$ cat src/rtl/spi_master_fifo.sv
// SPI master with byte-lane CTRL/STATUS registers and TX/RX FIFOs for the sysio bus.
// Define SPI_MASTER_IRQ_EN to add irq_o and the CTRL[31:29] interrupt enables.
module spi_master_fifo #(
  parameter int DATA_W     = 32,
  parameter int CS_NUM     = 4,
  parameter int FIFO_DEPTH = 8
) (
  input  logic              clk,
  input  logic              rst_n,
  input  logic [7:0]        waddr_i,
  input  logic [31:0]       data_i,
  input  logic [3:0]        sel_i,
  input  logic              we_i,
  input  logic [7:0]        raddr_i,
  input  logic              rd_i,
  output logic [31:0]       data_o,
  output logic              spi_clk,
  output logic              spi_mosi,
  input  logic              spi_miso,
  output logic [CS_NUM-1:0] spi_cs_n
`ifdef SPI_MASTER_IRQ_EN
  ,
  output logic              irq_o
`endif
);

  localparam int AW = $clog2(FIFO_DEPTH);
  localparam logic [AW:0] DEPTH_C = FIFO_DEPTH[AW:0];
  localparam logic [5:0]  DW6     = DATA_W[5:0];
  localparam logic [3:0]  A_CTRL  = 4'h0;
  localparam logic [3:0]  A_TX    = 4'h4;
  localparam logic [3:0]  A_RX    = 4'h8;
  localparam logic [3:0]  A_STAT  = 4'hC;
`ifdef SPI_MASTER_IRQ_EN
  localparam logic [31:0] CTRL_MASK = 32'hFFFF_0F3F;
`else
  localparam logic [31:0] CTRL_MASK = 32'h1FFF_0F3F;
`endif

  typedef enum logic [1:0] {IDLE, SETUP, SHIFT, HOLD} state_t;

  function automatic logic [CS_NUM-1:0] cs_decode(input logic [3:0] idx);
    logic [CS_NUM-1:0] m;
    m = '0;
    for (int i = 0; i < CS_NUM; i++) m[i] = (idx == 4'(i));
    return m;
  endfunction

  function automatic logic sh_head(input logic [DATA_W-1:0] sh, input logic lsbf);
    return lsbf ? sh[0] : sh[DATA_W-1];
  endfunction

  function automatic logic [DATA_W-1:0] sh_next(input logic [DATA_W-1:0] sh, input logic lsbf);
    return lsbf ? (sh >> 1) : (sh << 1);
  endfunction

  function automatic logic [DATA_W-1:0] sh_in(input logic [DATA_W-1:0] sh, input logic b,
                                              input logic lsbf);
    return lsbf ? {b, sh[DATA_W-1:1]} : {sh[DATA_W-2:0], b};
  endfunction

  logic [31:0]        ctrl_q;
  logic               rx_ovf_q;
  logic [31:0]        data_q;
  logic [AW:0]        tx_wptr_q, tx_rptr_q, rx_wptr_q, rx_rptr_q;
  logic [DATA_W-1:0]  tx_mem [FIFO_DEPTH];
  logic [DATA_W-1:0]  rx_mem [FIFO_DEPTH];

  state_t             state_q;
  logic [7:0]         div_cnt_q;
  logic [6:0]         edge_cnt_q;
  logic               sclk_q, mosi_q;
  logic [DATA_W-1:0]  tx_sh_q, rx_sh_q;
  logic               cpha_f_q, lsbf_f_q;
  logic [5:0]         len_f_q;
  logic [CS_NUM-1:0]  frame_cs_q, man_cs_q;

  logic               ctrl_en, ctrl_cpol, ctrl_cpha, ctrl_lsbf, ctrl_cs_auto, ctrl_cs_man;
  logic [3:0]         ctrl_cs_idx;
  logic [7:0]         ctrl_div;
  logic [5:0]         ctrl_bits;
  logic [AW:0]        tx_count, rx_count;
  logic               tx_full, tx_empty, rx_full, rx_empty, busy;
  logic               tx_push, rx_pop, rx_push, rx_ovf_set;
  logic               tick, frame_start, edge_odd, do_sample, do_shift, last_edge;
  logic [DATA_W-1:0]  tx_head, ld_sh, rx_sh_nx, rx_word;
  logic [31:0]        rd_mux, status;
  logic               unused_addr_hi;

  assign unused_addr_hi = ^{waddr_i[7:4], raddr_i[7:4], data_i};

  assign ctrl_en      = ctrl_q[0];
  assign ctrl_cpol    = ctrl_q[1];
  assign ctrl_cpha    = ctrl_q[2];
  assign ctrl_lsbf    = ctrl_q[3];
  assign ctrl_cs_auto = ctrl_q[4];
  assign ctrl_cs_man  = ctrl_q[5];
  assign ctrl_cs_idx  = ctrl_q[11:8];
  assign ctrl_div     = ctrl_q[23:16];

  always_comb begin
    ctrl_bits = {1'b0, ctrl_q[28:24]} + 6'd1;
    if (ctrl_bits > DW6) ctrl_bits = DW6;
  end

  assign tx_count = tx_wptr_q - tx_rptr_q;
  assign rx_count = rx_wptr_q - rx_rptr_q;
  assign tx_full  = (tx_count == DEPTH_C);
  assign tx_empty = (tx_count == '0);
  assign rx_full  = (rx_count == DEPTH_C);
  assign rx_empty = (rx_count == '0);
  assign busy     = (state_q != IDLE) || (ctrl_en && !tx_empty);

  assign tx_push = we_i && (waddr_i[3:0] == A_TX) && (|sel_i) && !tx_full;
  assign rx_pop  = rd_i && (raddr_i[3:0] == A_RX) && !rx_empty;

  // Half-period pacing uses the live DIV; >= keeps a shrinking DIV from wrapping the counter.
  assign tick        = (div_cnt_q >= ctrl_div);
  assign frame_start = ctrl_en && !tx_empty &&
                       ((state_q == IDLE) || (state_q == HOLD && tick && !ctrl_cs_auto));
  assign edge_odd    = ~edge_cnt_q[0];
  assign do_sample   = (state_q == SHIFT) && tick && (edge_odd != cpha_f_q);
  assign do_shift    = (state_q == SHIFT) && tick && (edge_odd == cpha_f_q);
  assign last_edge   = (state_q == SHIFT) && tick && ((edge_cnt_q + 7'd1) == {len_f_q, 1'b0});
  assign rx_push     = last_edge && !rx_full;
  assign rx_ovf_set  = last_edge && rx_full;

  // Frame word is masked to its length and MSB-first frames are left-aligned so the head is the top bit.
  assign tx_head  = tx_mem[tx_rptr_q[AW-1:0]] & ({DATA_W{1'b1}} >> (DW6 - ctrl_bits));
  assign ld_sh    = ctrl_lsbf ? tx_head : (tx_head << (DW6 - ctrl_bits));
  assign rx_sh_nx = do_sample ? sh_in(rx_sh_q, spi_miso, lsbf_f_q) : rx_sh_q;
  assign rx_word  = lsbf_f_q ? (rx_sh_nx >> (DW6 - len_f_q)) : rx_sh_nx;

  assign status = {8'd0, 8'(rx_count), 8'(tx_count), 2'd0,
                   rx_ovf_q, rx_empty, rx_full, tx_empty, tx_full, busy};

  always_comb begin
    rd_mux = '0;
    case (raddr_i[3:0])
      A_CTRL: rd_mux = ctrl_q;
      A_RX:   rd_mux = rx_empty ? 32'd0 : 32'(rx_mem[rx_rptr_q[AW-1:0]]);
      A_STAT: rd_mux = status;
      default: rd_mux = '0;
    endcase
  end

  always_ff @(posedge clk) begin
    if (tx_push) tx_mem[tx_wptr_q[AW-1:0]] <= data_i[DATA_W-1:0];
    if (rx_push) rx_mem[rx_wptr_q[AW-1:0]] <= rx_word;
  end

  always_ff @(posedge clk or negedge rst_n) begin
    if (!rst_n) begin
      ctrl_q    <= '0;
      rx_ovf_q  <= 1'b0;
      data_q    <= '0;
      tx_wptr_q <= '0;
      tx_rptr_q <= '0;
      rx_wptr_q <= '0;
      rx_rptr_q <= '0;
    end else begin
      if (we_i && waddr_i[3:0] == A_CTRL) begin
        for (int b = 0; b < 4; b++)
          if (sel_i[b]) ctrl_q[8*b +: 8] <= data_i[8*b +: 8] & CTRL_MASK[8*b +: 8];
      end
      if (rx_ovf_set)
        rx_ovf_q <= 1'b1;
      else if (we_i && waddr_i[3:0] == A_STAT && sel_i[0] && data_i[5])
        rx_ovf_q <= 1'b0;
      if (rd_i) data_q <= rd_mux;
      if (tx_push)     tx_wptr_q <= tx_wptr_q + 1'b1;
      if (frame_start) tx_rptr_q <= tx_rptr_q + 1'b1;
      if (rx_push)     rx_wptr_q <= rx_wptr_q + 1'b1;
      if (rx_pop)      rx_rptr_q <= rx_rptr_q + 1'b1;
    end
  end

  always_ff @(posedge clk or negedge rst_n) begin
    if (!rst_n) begin
      state_q    <= IDLE;
      div_cnt_q  <= '0;
      edge_cnt_q <= '0;
      sclk_q     <= 1'b0;
      mosi_q     <= 1'b0;
      tx_sh_q    <= '0;
      rx_sh_q    <= '0;
      cpha_f_q   <= 1'b0;
      lsbf_f_q   <= 1'b0;
      len_f_q    <= '0;
      frame_cs_q <= '0;
      man_cs_q   <= '0;
    end else begin
      man_cs_q  <= ctrl_cs_man ? cs_decode(ctrl_cs_idx) : '0;
      div_cnt_q <= (state_q == IDLE || tick) ? 8'd0 : div_cnt_q + 8'd1;
      if (frame_start) begin
        state_q    <= SETUP;
        sclk_q     <= ctrl_cpol;
        cpha_f_q   <= ctrl_cpha;
        lsbf_f_q   <= ctrl_lsbf;
        len_f_q    <= ctrl_bits;
        frame_cs_q <= cs_decode(ctrl_cs_idx);
        edge_cnt_q <= '0;
        rx_sh_q    <= '0;
        if (!ctrl_cpha) begin
          mosi_q  <= sh_head(ld_sh, ctrl_lsbf);
          tx_sh_q <= sh_next(ld_sh, ctrl_lsbf);
        end else begin
          tx_sh_q <= ld_sh;
        end
      end else begin
        case (state_q)
          IDLE:  sclk_q <= ctrl_cpol;
          SETUP: if (tick) state_q <= SHIFT;
          SHIFT: if (tick) begin
            sclk_q     <= ~sclk_q;
            edge_cnt_q <= edge_cnt_q + 7'd1;
            rx_sh_q    <= rx_sh_nx;
            if (do_shift) begin
              mosi_q  <= sh_head(tx_sh_q, lsbf_f_q);
              tx_sh_q <= sh_next(tx_sh_q, lsbf_f_q);
            end
            if (last_edge) state_q <= HOLD;
          end
          HOLD: if (tick) begin
            state_q    <= IDLE;
            frame_cs_q <= '0;
          end
          default: state_q <= IDLE;
        endcase
      end
    end
  end

`ifdef SPI_MASTER_IRQ_EN
  logic irq_q;
  always_ff @(posedge clk or negedge rst_n) begin
    if (!rst_n) irq_q <= 1'b0;
    else        irq_q <= |(ctrl_q[31:29] & {rx_ovf_q, tx_empty, ~rx_empty});
  end
  assign irq_o = irq_q;
`endif

  assign data_o   = data_q;
  assign spi_clk  = sclk_q;
  assign spi_mosi = mosi_q;
  assign spi_cs_n = ~(frame_cs_q | man_cs_q);

endmodule

$ cat config.mk
export PLATFORM = ihp-sg13g2
export DESIGN_NAME = spi_master_fifo
export DESIGN_NICKNAME = d
export VERILOG_FILES = /design/src/rtl/spi_master_fifo.sv
export SDC_FILE = /design/constraint.sdc
export NUM_CORES = 1
export LEC_CHECK = 0
export ABC_CLOCK_PERIOD_IN_PS = 2300
export BUFFER_PORTS_ARGS = -buffer_cell sg13g2_buf_2
export CORE_ASPECT_RATIO = 0.6
export CORE_MARGIN = 20
export CORE_UTILIZATION = 30
export CTS_CLUSTER_DIAMETER = 120
export DETAILED_ROUTE_END_ITERATION = 8
export GPL_TIMING_DRIVEN = 0
export PLACE_DENSITY_LB_ADDON = 0.1
export REMOVE_ABC_BUFFERS = 1
export SYNTH_ARGS = -nofsm -noshare
export SYNTH_HDL_FRONTEND = slang
export SYNTH_SLANG_ARGS = --single-unit
export TNS_END_PERCENT = 30
$ cat constraint.sdc
create_clock -name clk -period 2.3 [get_ports clk]
set_input_delay 0.115 -clock clk [delete_from_list [all_inputs] [get_ports clk]]
set_output_delay 0.115 -clock clk [all_outputs]
set_load 0.005 [all_outputs]
==> results.json, run 1 <==
{
  "status": "finished with violations",
  "violations": "max-fanout violations, negative setup slack",
  "cpMostUsedCell": "buf_8",
  "drc_errors": 0,
  "period_needed_ns": 2.56,
  "crit_start": "edge_cnt_q[0]",
  "fin_ws_ns": -0.258,
  "max_cap_viol_count": 0,
  "ys_types": 40,
  "die_h_um": 418,
  "crit_chain": "xor2_1 -> nor3_2 -> o21ai_1 -> buf_8 -> o21ai_1 -> buf_4 -> buf_8 -> buf_16 -> buf_16 -> buf_16 -> mux2_2 -> buf_8 -> a221oi_1 -> buf_1 -> nand3_1 -> o21ai_1 -> a21oi_2 -> buf_8 -> a21oi_2",
  "drive_above_1_share_pct": 17.1,
  "synth_area_sq_um": 71500,
  "die_w_um": 670,
  "synth_flop_cell": "dfrbpq_1",
  "routedWlPerCell_um": 42.3,
  "insertion_delay_ns": 0.38,
  "synth_common_cells": "dfrbpq_1 (683), mux2_1 (459), nor2_1 (380)",
  "synth-seq-cells": 683,
  "metal4_length_mm": 3.91,
  "rsz0062_at_grt": "true",
  "overflow": 0,
  "core_sq_um": 236000,
  "clockRootBuffer": "buf_16",
  "synth_compound_area_share_pct": 11.3,
  "dr.pass1.iters": 5,
  "wirelength_mm": 210,
  "synthToLayoutAreaGrowth_pct": 22.8,
  "synthSimpleGateAreaFrac_pct": 13.2,
  "synth.most_common_cell": "dfrbpq_1",
  "critical-path-max-stage-delay_ns": 0.22,
  "cts_max_level": 4,
  "post-route-util_pct": 37.2,
  "peakVddDrop_v": 0.0149,
  "taps": 0,
  "synth_area_per_cell_sq_um": 18.4,
  "arrival_ns": 2.82,
  "hp-class": "primary input to flop",
  "vias_per_cell": 6.34,
  "p_leak_nw": 9810,
  "critPathKind": "flop to flop",
  "num_rows": 99,
  "ios": 95,
  "cts.sinks": 683,
  "path_buf_inv": 9,
  "antenna_found_initial": 1,
  "min_from": "spi_miso",
  "drt_iter0_markers": 1484,
  "synth.area.mux_share_pct": 20.0,
  "total_power_mw": 46.6,
  "grt_pass1_wl_mm": 293,
  "finalMaxSlewViolations": 0,
  "ant_nets": 0,
  "dp_hpwl_mm": 162,
  "cts_tree": "done",
  "synthCells": 3895,
  "maxSlewHeadroom_pct": 75.0,
  "clock.fmax_ghz": 0.391,
  "seq_area_sq_um": 33500,
  "yosysTopAreaCellShare_pct": 46.8,
  "clk_path_buf_depth": 3,
  "place.gp.congestion": 0.521,
  "cp.required_ns": 2.56,
  "cp_max_fo": 8,
  "slowest_stage": "dfrbpq_2",
  "setup_viol": 241,
  "fill_cells": 14700,
  "synth-seq-area-share_pct": 46.8,
  "min_period_over_period_pct": 111,
  "yosys_warnings": 1,
  "grt_usage_pct": 9.42,
  "cts.clk_slew.worst_paths_ns": 0.03,
  "grt_max_degree": 17,
  "fanout_violations": 1,
  "numCtsBuffers": 103,
  "hold_viol": 0,
  "finalNetCount": 5012,
  "synthTopCellsByArea": "dfrbpq_1 (47%), mux2_1 (12%), mux4_1 (8.4%)",
  "die_area_sq_um": 280000,
  "cp-start-kind": "flop",
  "power_density_nw_per_um2": 531,
  "initial_core_util_pct": 30.3,
  "tightest_slew_ns": 0.626,
  "multi_input_area_sq_um": 33500,
  "crit_path_end_kind": "flop",
  "synth_top_area_cell": "dfrbpq_1",
  "grt_pass1_vias": 33700,
  "io_buffers": 86,
  "wl_metal3_mm": 117,
  "synth_comb_area_leader": "multiplexers",
  "metal2Wirelength_mm": 85.9,
  "vias": 31500,
  "crit_family": "buffers and inverters",
  "r2r-start": "edge_cnt_q[0]",
  "fin_skew_ns": 0.0356,
  "synth-xor-area-share_pct": 1.08
}
[sequential cells by signal, summed over array words and instances, names as in the netlist, 6 cells and up]
register and flops:
rx_sh_q 32, edge_cnt_q 7, len_f_q 6, data_o 32
div_cnt_q 8, ctrl_q 23, tx_sh_q 32, tx_mem 256
rx_mem 256
[repair_timing]
| item | in CTS | in global routing |
|---|---|---|
| setup endpoints to repair | 640 | 421 |
| hold buffers | 39 | 0 |
| gates cloned | 0 | 0 |
| resized for setup | 609 | 203 |
| setup buffers | 294 | 106 |
| pin swaps | 156 | 142 |
| endpoints found under the hold margin | 113 | 0 |
[placed cells by master (no fill, tap or decap), types with 11 or more instances in the layout]
cell / n
a21o_1: 26
a21oi_1: 220
a21oi_2: 92
a221oi_1: 77
a22oi_1: 94
and2_1: 101
and2_2: 11
and3_1: 16
buf_1: 442
buf_16: 145
buf_2: 229
buf_4: 92
buf_8: 114
dfrbpq_1: 658
dfrbpq_2: 25
dlygate4sd3_1: 39
inv_1: 81
mux2_1: 433
mux2_2: 26
mux4_1: 157
nand2_1: 301
nand2_2: 20
nand2b_1: 48
nand3_1: 86
nand4_1: 15
nor2_1: 357
nor2_2: 24
nor2b_1: 23
nor3_1: 45
nor3_2: 27
o21ai_1: 289
or2_1: 14
tiehi: 512
xnor2_1: 30
xor2_1: 23
[area by class of cell]
type,count,area share [%]
diodes,1,0.00620
tie cells,512,4.23
clock buffers,113,5.84
repair buffers,948,13.0
clock inverters,2,0.0186
flip-flops and latches,683,38.2
multi-input cells,2615,38.1
inverters,92,0.632
[tightest hold or removal path, cell delays in order]
cell	delay, ns
buf_2	0.09
mux2_1	0.14
nand2_1	0.04
a21oi_1	0.06
[metrics by stage]
stage / setup TNS, ns / instance area, sq um / std cells / setup slack [ns] / hold WS (ns)
finish: -28.57 / 87800 / 4966 / -0.258 / 0.124
global route: -51.10 / 87800 / 4965 / -0.303 / 0.0124
floorplan: -1425.11 / 70300 / 3902 / -3.37 / 0.187
global placement: -3379.61 / 71100 / 3988 / -6.78 / 0.273
detailed placement: -811.03 / 74600 / 4479 / -2.72 / 0.276
CTS: -7.74 / 85700 / 4876 / -0.126 / 0.0121
[power by group]
part           switching [mW]  internal [mW]
Combinational            8.37           8.12
Sequential              0.914           18.2
Clock                    3.91           7.13
[path summary, 6_finish.rpt]
kind	to	slack, ns	cells after the start
max reg2reg	rx_mem[1][5]	-0.26	19
max	rx_mem[1][5]	-0.26	19
min	rx_sh_q[0]	0.12	4
min reg2reg	rx_rptr_q[3]	0.28	1
min in group asynchronous	rx_sh_q[8]	0.36	3
max in group asynchronous	ctrl_q[23]	0.48	7
[metal layers]
metal	GRT usage [%]	vias to the layer above	share of wire, %
Metal3	19.5	652	56
Metal4	0.121	94	1.9
Metal2	17.3	14800	41
Metal5	0.414	-	1.4
Metal1	-	16000	-
[cell families (layout without fill, tap and decap cells)]
| logic type | Yosys count | count (layout) |
|---|---|---|
| AO/OA/AOI/OAI | 802 | 802 |
| XOR/XNOR | 53 | 53 |
| buffers and inverters | 596 | 1155 |
| flip-flops | 683 | 683 |
| multiplexers | 616 | 616 |
| other | 1 | 513 |
| AND/OR/NAND/NOR | 1144 | 1144 |
No activity file was read; power rests on OpenSTA's default activity.
==> inputs of run 2 (changes only) <==
--- a/config.mk
+++ b/config.mk
@@ -18,4 +18,3 @@
 export SYNTH_ARGS = -nofsm -noshare
 export SYNTH_HDL_FRONTEND = slang
 export SYNTH_SLANG_ARGS = --single-unit
-export TNS_END_PERCENT = 30
==> results.json, run 2 (same netlist as run 1, synthesis figures left out) <==
{
  "maxSlewHeadroom_pct": 74.8,
  "antenna_found_initial": 1,
  "overflow": 0,
  "crit_path_end_kind": "flop",
  "dp_cells": 4479,
  "cts.sinks": 683,
  "numCtsBuffers": 103,
  "vias_per_cell": 6.35,
  "r2r-end": "rx_mem[1][5]",
  "die_h_um": 418,
  "fin_area_sq_um": 88200,
  "dr.pass1.iters": 5,
  "power_density_nw_per_um2": 533,
  "setup_viol": 253,
  "fin_cells": 4996,
  "whs_endpoint": "rx_sh_q[0]",
  "wirelength_mm": 210,
  "dpl_cell_area_sq_um": 74600,
  "violations": "max-fanout violations, negative setup slack",
  "drt_iter0_markers": 1527,
  "rsz0062_at_grt": "true",
  "cts_tree": "done",
  "max_cap_viol_count": 0,
  "core_sq_um": 236000,
  "grt_pass1_vias": 33800,
  "ant_nets": 0,
  "status": "finished with violations",
  "hp-class": "primary input to flop",
  "tightest_slew_ns": 0.632,
  "place.gp.congestion": 0.521,
  "critPathKind": "flop to flop",
  "drive_above_1_share_pct": 17.3,
  "finalNetCount": 5043,
  "dp_hpwl_mm": 162,
  "clockRootBuffer": "buf_16",
  "taps": 0,
  "fin_skew_ns": 0.0228,
  "fin_ws_ns": -0.224,
  "worstHoldPathCells": 4,
  "die_area_sq_um": 280000,
  "synthToLayoutAreaGrowth_pct": 23.3,
  "min_period_over_period_pct": 110,
  "grt_max_degree": 17,
  "layout_commonest_cell": "dfrbpq_1",
  "r2r_cells": 19,
  "finalMaxSlewViolations": 0,
  "vias": 31700,
  "grt_pass1_wl_mm": 294,
  "total_power_mw": 47.0,
  "diodes": 0,
  "initial_core_util_pct": 30.3,
  "num_rows": 99,
  "min_from": "spi_miso",
  "fanout_violations": 1,
  "hold_viol": 0,
  "pre_cts_ws_ns": -2.72,
  "cp.required_ns": 2.55,
  "clock.fmax_ghz": 0.396,
  "cts.clk_slew.worst_paths_ns": 0.03,
  "clk_path_buf_depth": 3,
  "crit_start": "ctrl_q[22]",
  "grt_usage_pct": 9.45,
  "cts_max_level": 4,
  "io_buffers": 86,
  "final_cell_mix": "dfrbpq_1 (659), tiehi (512), buf_1 (472)",
  "die_w_um": 670,
  "cp-start-kind": "flop",
  "drc_errors": 0,
  "period_needed_ns": 2.52,
  "insertion_delay_ns": 0.37,
  "peakVddDrop_v": 0.0101,
  "r2r-start": "ctrl_q[22]",
  "routedWlPerCell_um": 42.1,
  "p_leak_nw": 9800,
  "cp_max_fo": 8,
  "rrSetupSlack_ns": -0.22,
  "arrival_ns": 2.77,
  "ios": 95
}
run 2: cell types whose count changed in the layout (fill, tap and decap cells not counted), moves of 4 or more:
cell	change
buf_1	+30
buf_4	-19
buf_2	+13
a21oi_1	-10
a21oi_2	+10
buf_16	+5
mux2_1	-4
mux2_2	+4
run 2: how the worst max path moves through the flow:
stage / to / slack (ns) / cells after the start
2_1_floorplan: rx_mem[1][3] / -3.37 / 9
3_3_place_gp: rx_mem[2][3] / -6.78 / 9
3_5_place_dp: rx_mem[2][3] / -2.72 / 19
4_1_cts: rx_mem[7][14] / -0.14 / 18
5_1_grt: rx_mem[5][1] / -0.31 / 18
6_report: rx_mem[1][5] / -0.22 / 19
run 2: cell type report:
type	count	area, sq um
clock buffer	113	5130
clock inverter	2	16.3
fill	14700	148000
inverter	92	555
multi-input combinational	2615	33500
sequential	683	33500
tie	512	3720
timing repair buffer	979	11700
run 2: metal layers:
layer / GRT usage [%] / share of wire (%) / vias to the layer above / routed length, um
Metal5: 0.470 / 1.5 / - / 3190
Metal1: - / - / 16000 / -
Metal2: 17.4 / 41 / 14900 / 85900
Metal3: 19.5 / 56 / 699 / 117000
Metal4: 0.122 / 1.8 / 103 / 3890
run 2: power by group:
| group | switching, mW | internal (mW) |
|---|---|---|
| Sequential | 0.912 | 18.2 |
| Clock | 3.92 | 7.13 |
| Combinational | 8.49 | 8.39 |
| Total | 13.3 | 33.7 |
run 2: what timing repair did:
action                                  CTS  global route
setup buffers                           331           109
hold endpoints to repair                113             0
gates resized for setup                 675           136
hold buffers                             39             0
endpoints found under the setup margin  640           413
pin swaps                               189           137
run 2: worst max-delay path, cell delays in order (launching register included):
cell and delay (ns):
dfrbpq_2 0.19, nand2b_2 0.10, a221oi_1 0.20, o21ai_1 0.18, buf_8 0.12, o21ai_1 0.06
buf_4 0.16, buf_8 0.09, buf_16 0.08, buf_16 0.07, buf_16 0.06, mux2_2 0.20
buf_8 0.09, a221oi_1 0.19, buf_1 0.12, nand3_1 0.13, o21ai_1 0.09, a21oi_2 0.09
buf_8 0.11, a21oi_2 0.07
run 2: per-stage QoR:
stage	TNS, ns	util [%]	hold slack, ns
2_1_floorplan	-1425.11	-	0.187
3_3_place_gp	-3379.61	30.1	0.273
3_5_place_dp	-811.03	31.7	0.276
4_1_cts	-7.24	36.7	0.0185
5_1_grt	-59.01	37.4	0.0711
6_report	-28.76	37.4	0.127
==> inputs of run 3 (changes only) <==
--- a/config.mk
+++ b/config.mk
@@ -5,7 +5,7 @@
 export SDC_FILE = /design/constraint.sdc
 export NUM_CORES = 1
 export LEC_CHECK = 0
-export ABC_CLOCK_PERIOD_IN_PS = 2300
+export ABC_CLOCK_PERIOD_IN_PS = 2880
 export BUFFER_PORTS_ARGS = -buffer_cell sg13g2_buf_2
 export CORE_ASPECT_RATIO = 0.6
 export CORE_MARGIN = 20
==> constraint.sdc (replaced) <==
create_clock -name clk -period 2.88 [get_ports clk]
set_input_delay 0.144 -clock clk [delete_from_list [all_inputs] [get_ports clk]]
set_output_delay 0.144 -clock clk [all_outputs]
set_load 0.005 [all_outputs]
==> results.json, run 3 (same netlist as run 1, synthesis figures left out) <==
{
  "cp.required_ns": 3.11,
  "diodes": 0,
  "min_period_over_period_pct": 97.2,
  "max_cap_viol_count": 0,
  "place.gp.congestion": 0.521,
  "grt_pass1_wl_mm": 288,
  "tightest_slew_ns": 0.613,
  "final_cell_mix": "dfrbpq_1 (672), tiehi (512), mux2_1 (450)",
  "initial_core_util_pct": 30.3,
  "peakVddDrop_v": 0.0146,
  "fin_area_sq_um": 82500,
  "core_sq_um": 236000,
  "period_needed_ns": 2.80,
  "cts_max_level": 4,
  "cp_max_fo": 8,
  "maxSlewHeadroom_pct": 75.6,
  "clock.fmax_ghz": 0.357,
  "setup_viol": 0,
  "critPathKind": "flop to flop",
  "ios": 95,
  "wirelength_mm": 206,
  "clk_path_buf_depth": 3,
  "ant_nets": 0,
  "metal2Wirelength_mm": 83.9,
  "antenna_found_initial": 3,
  "fanout_violations": 1,
  "drt_iter0_markers": 1417,
  "die_h_um": 418,
  "wl_metal3_mm": 116,
  "finalMaxSlewViolations": 0,
  "grt_max_degree": 17,
  "crit_path_end_kind": "flop",
  "overflow": 0,
  "dpl_cell_area_sq_um": 74600,
  "vias": 30800,
  "dp_hpwl_mm": 162,
  "io_buffers": 86,
  "cp-start-kind": "flop",
  "status": "finished with violations",
  "post-route-util_pct": 35.0,
  "die_w_um": 670,
  "vias_per_cell": 6.48,
  "p_leak_nw": 10000,
  "numCtsBuffers": 103,
  "violations": "max-fanout violations",
  "fin_skew_ns": 0.0240,
  "whs_ns": 0.150,
  "total_power_mw": 35.5,
  "die_area_sq_um": 280000,
  "cts.clk_slew.worst_paths_ns": 0.03,
  "layout_commonest_cell": "dfrbpq_1",
  "dr.pass1.iters": 5,
  "drive_above_1_share_pct": 10.5,
  "cts.sinks": 683,
  "metal4_length_mm": 2.97,
  "hold_viol": 0,
  "power_density_nw_per_um2": 430,
  "routedWlPerCell_um": 43.4,
  "arrival_ns": 3.03,
  "grt_pass1_vias": 32900,
  "finalNetCount": 4790,
  "drc_errors": 0,
  "taps": 0,
  "clockRootBuffer": "buf_16",
  "insertion_delay_ns": 0.37,
  "highest_layer": "Metal5",
  "hp-class": "primary input to flop",
  "grt_usage_pct": 9.27,
  "rrSetupSlack_ns": 0.08,
  "num_rows": 99,
  "cts_tree": "done",
  "synthToLayoutAreaGrowth_pct": 15.4
}
-- run 3: worst max-delay path: stages (launching register included) --
cell,delay [ns]
dfrbpq_2,0.24
buf_4,0.14
buf_2,0.12
buf_2,0.12
buf_2,0.12
inv_4,0.08
buf_2,0.17
buf_2,0.21
nor2_2,0.11
buf_4,0.13
a22oi_1,0.10
inv_1,0.05
mux2_1,0.17
a221oi_1,0.11
o21ai_1,0.10
buf_2,0.11
mux2_1,0.13
a221oi_1,0.21
buf_8,0.15
o21ai_1,0.07
-- run 3: layer usage --
| metal | up-vias | track usage (%) |
|---|---|---|
| Metal5 | - | 0.362 |
| Metal4 | 76 | 0.0582 |
| Metal3 | 539 | 19.3 |
| Metal2 | 14700 | 17.0 |
| Metal1 | 15500 | - |
-- run 3: path summary, 6_finish.rpt --
kind                              startpoint            end  depth (start not counted)
min in group asynchronous              rst_n     rx_sh_q[8]                          3
worst min register to register  rx_rptr_q[3]   rx_rptr_q[3]                          1
worst max-delay path              len_f_q[0]  rx_mem[0][12]                         19
worst max register to register    len_f_q[0]  rx_mem[0][12]                         19
max in group asynchronous              rst_n     ctrl_q[22]                          7
worst min-delay path                spi_miso     rx_sh_q[0]                          4
-- run 3: area by class of cell --
type	count	area [sq um]
fill	15000	153000
timing repair buffer	726	6830
sequential	683	33500
inverter	92	524
clock buffer	113	5130
tie	512	3720
clock inverter	2	16.3
multi-input combinational	2615	32800
-- run 3: report_power, final --
group,total [mW],internal [mW],switching (mW)
logic,11.4,5.17,6.20
clock network,8.81,5.70,3.11
registers,15.3,14.5,0.784
-- run 3: metrics by stage --
stage	worst slack (ns)	setup TNS (ns)	cells
3_5_place_dp	-2.14	-452.40	4479
5_1_grt	-0.0125	-0.0290	4743
3_3_place_gp	-6.20	-2931.75	3988
4_1_cts	0.00198	0	4703
2_1_floorplan	-2.79	-1050.38	3902
6_report	0.0796	0	4743
-- run 3: timing repair --
item	in CTS	in global routing
hold buffers	39	0
gates resized for setup	158	83
setup buffers	82	46
setup endpoints to repair	592	361
pin swaps	54	27
hold endpoints to repair	99	0
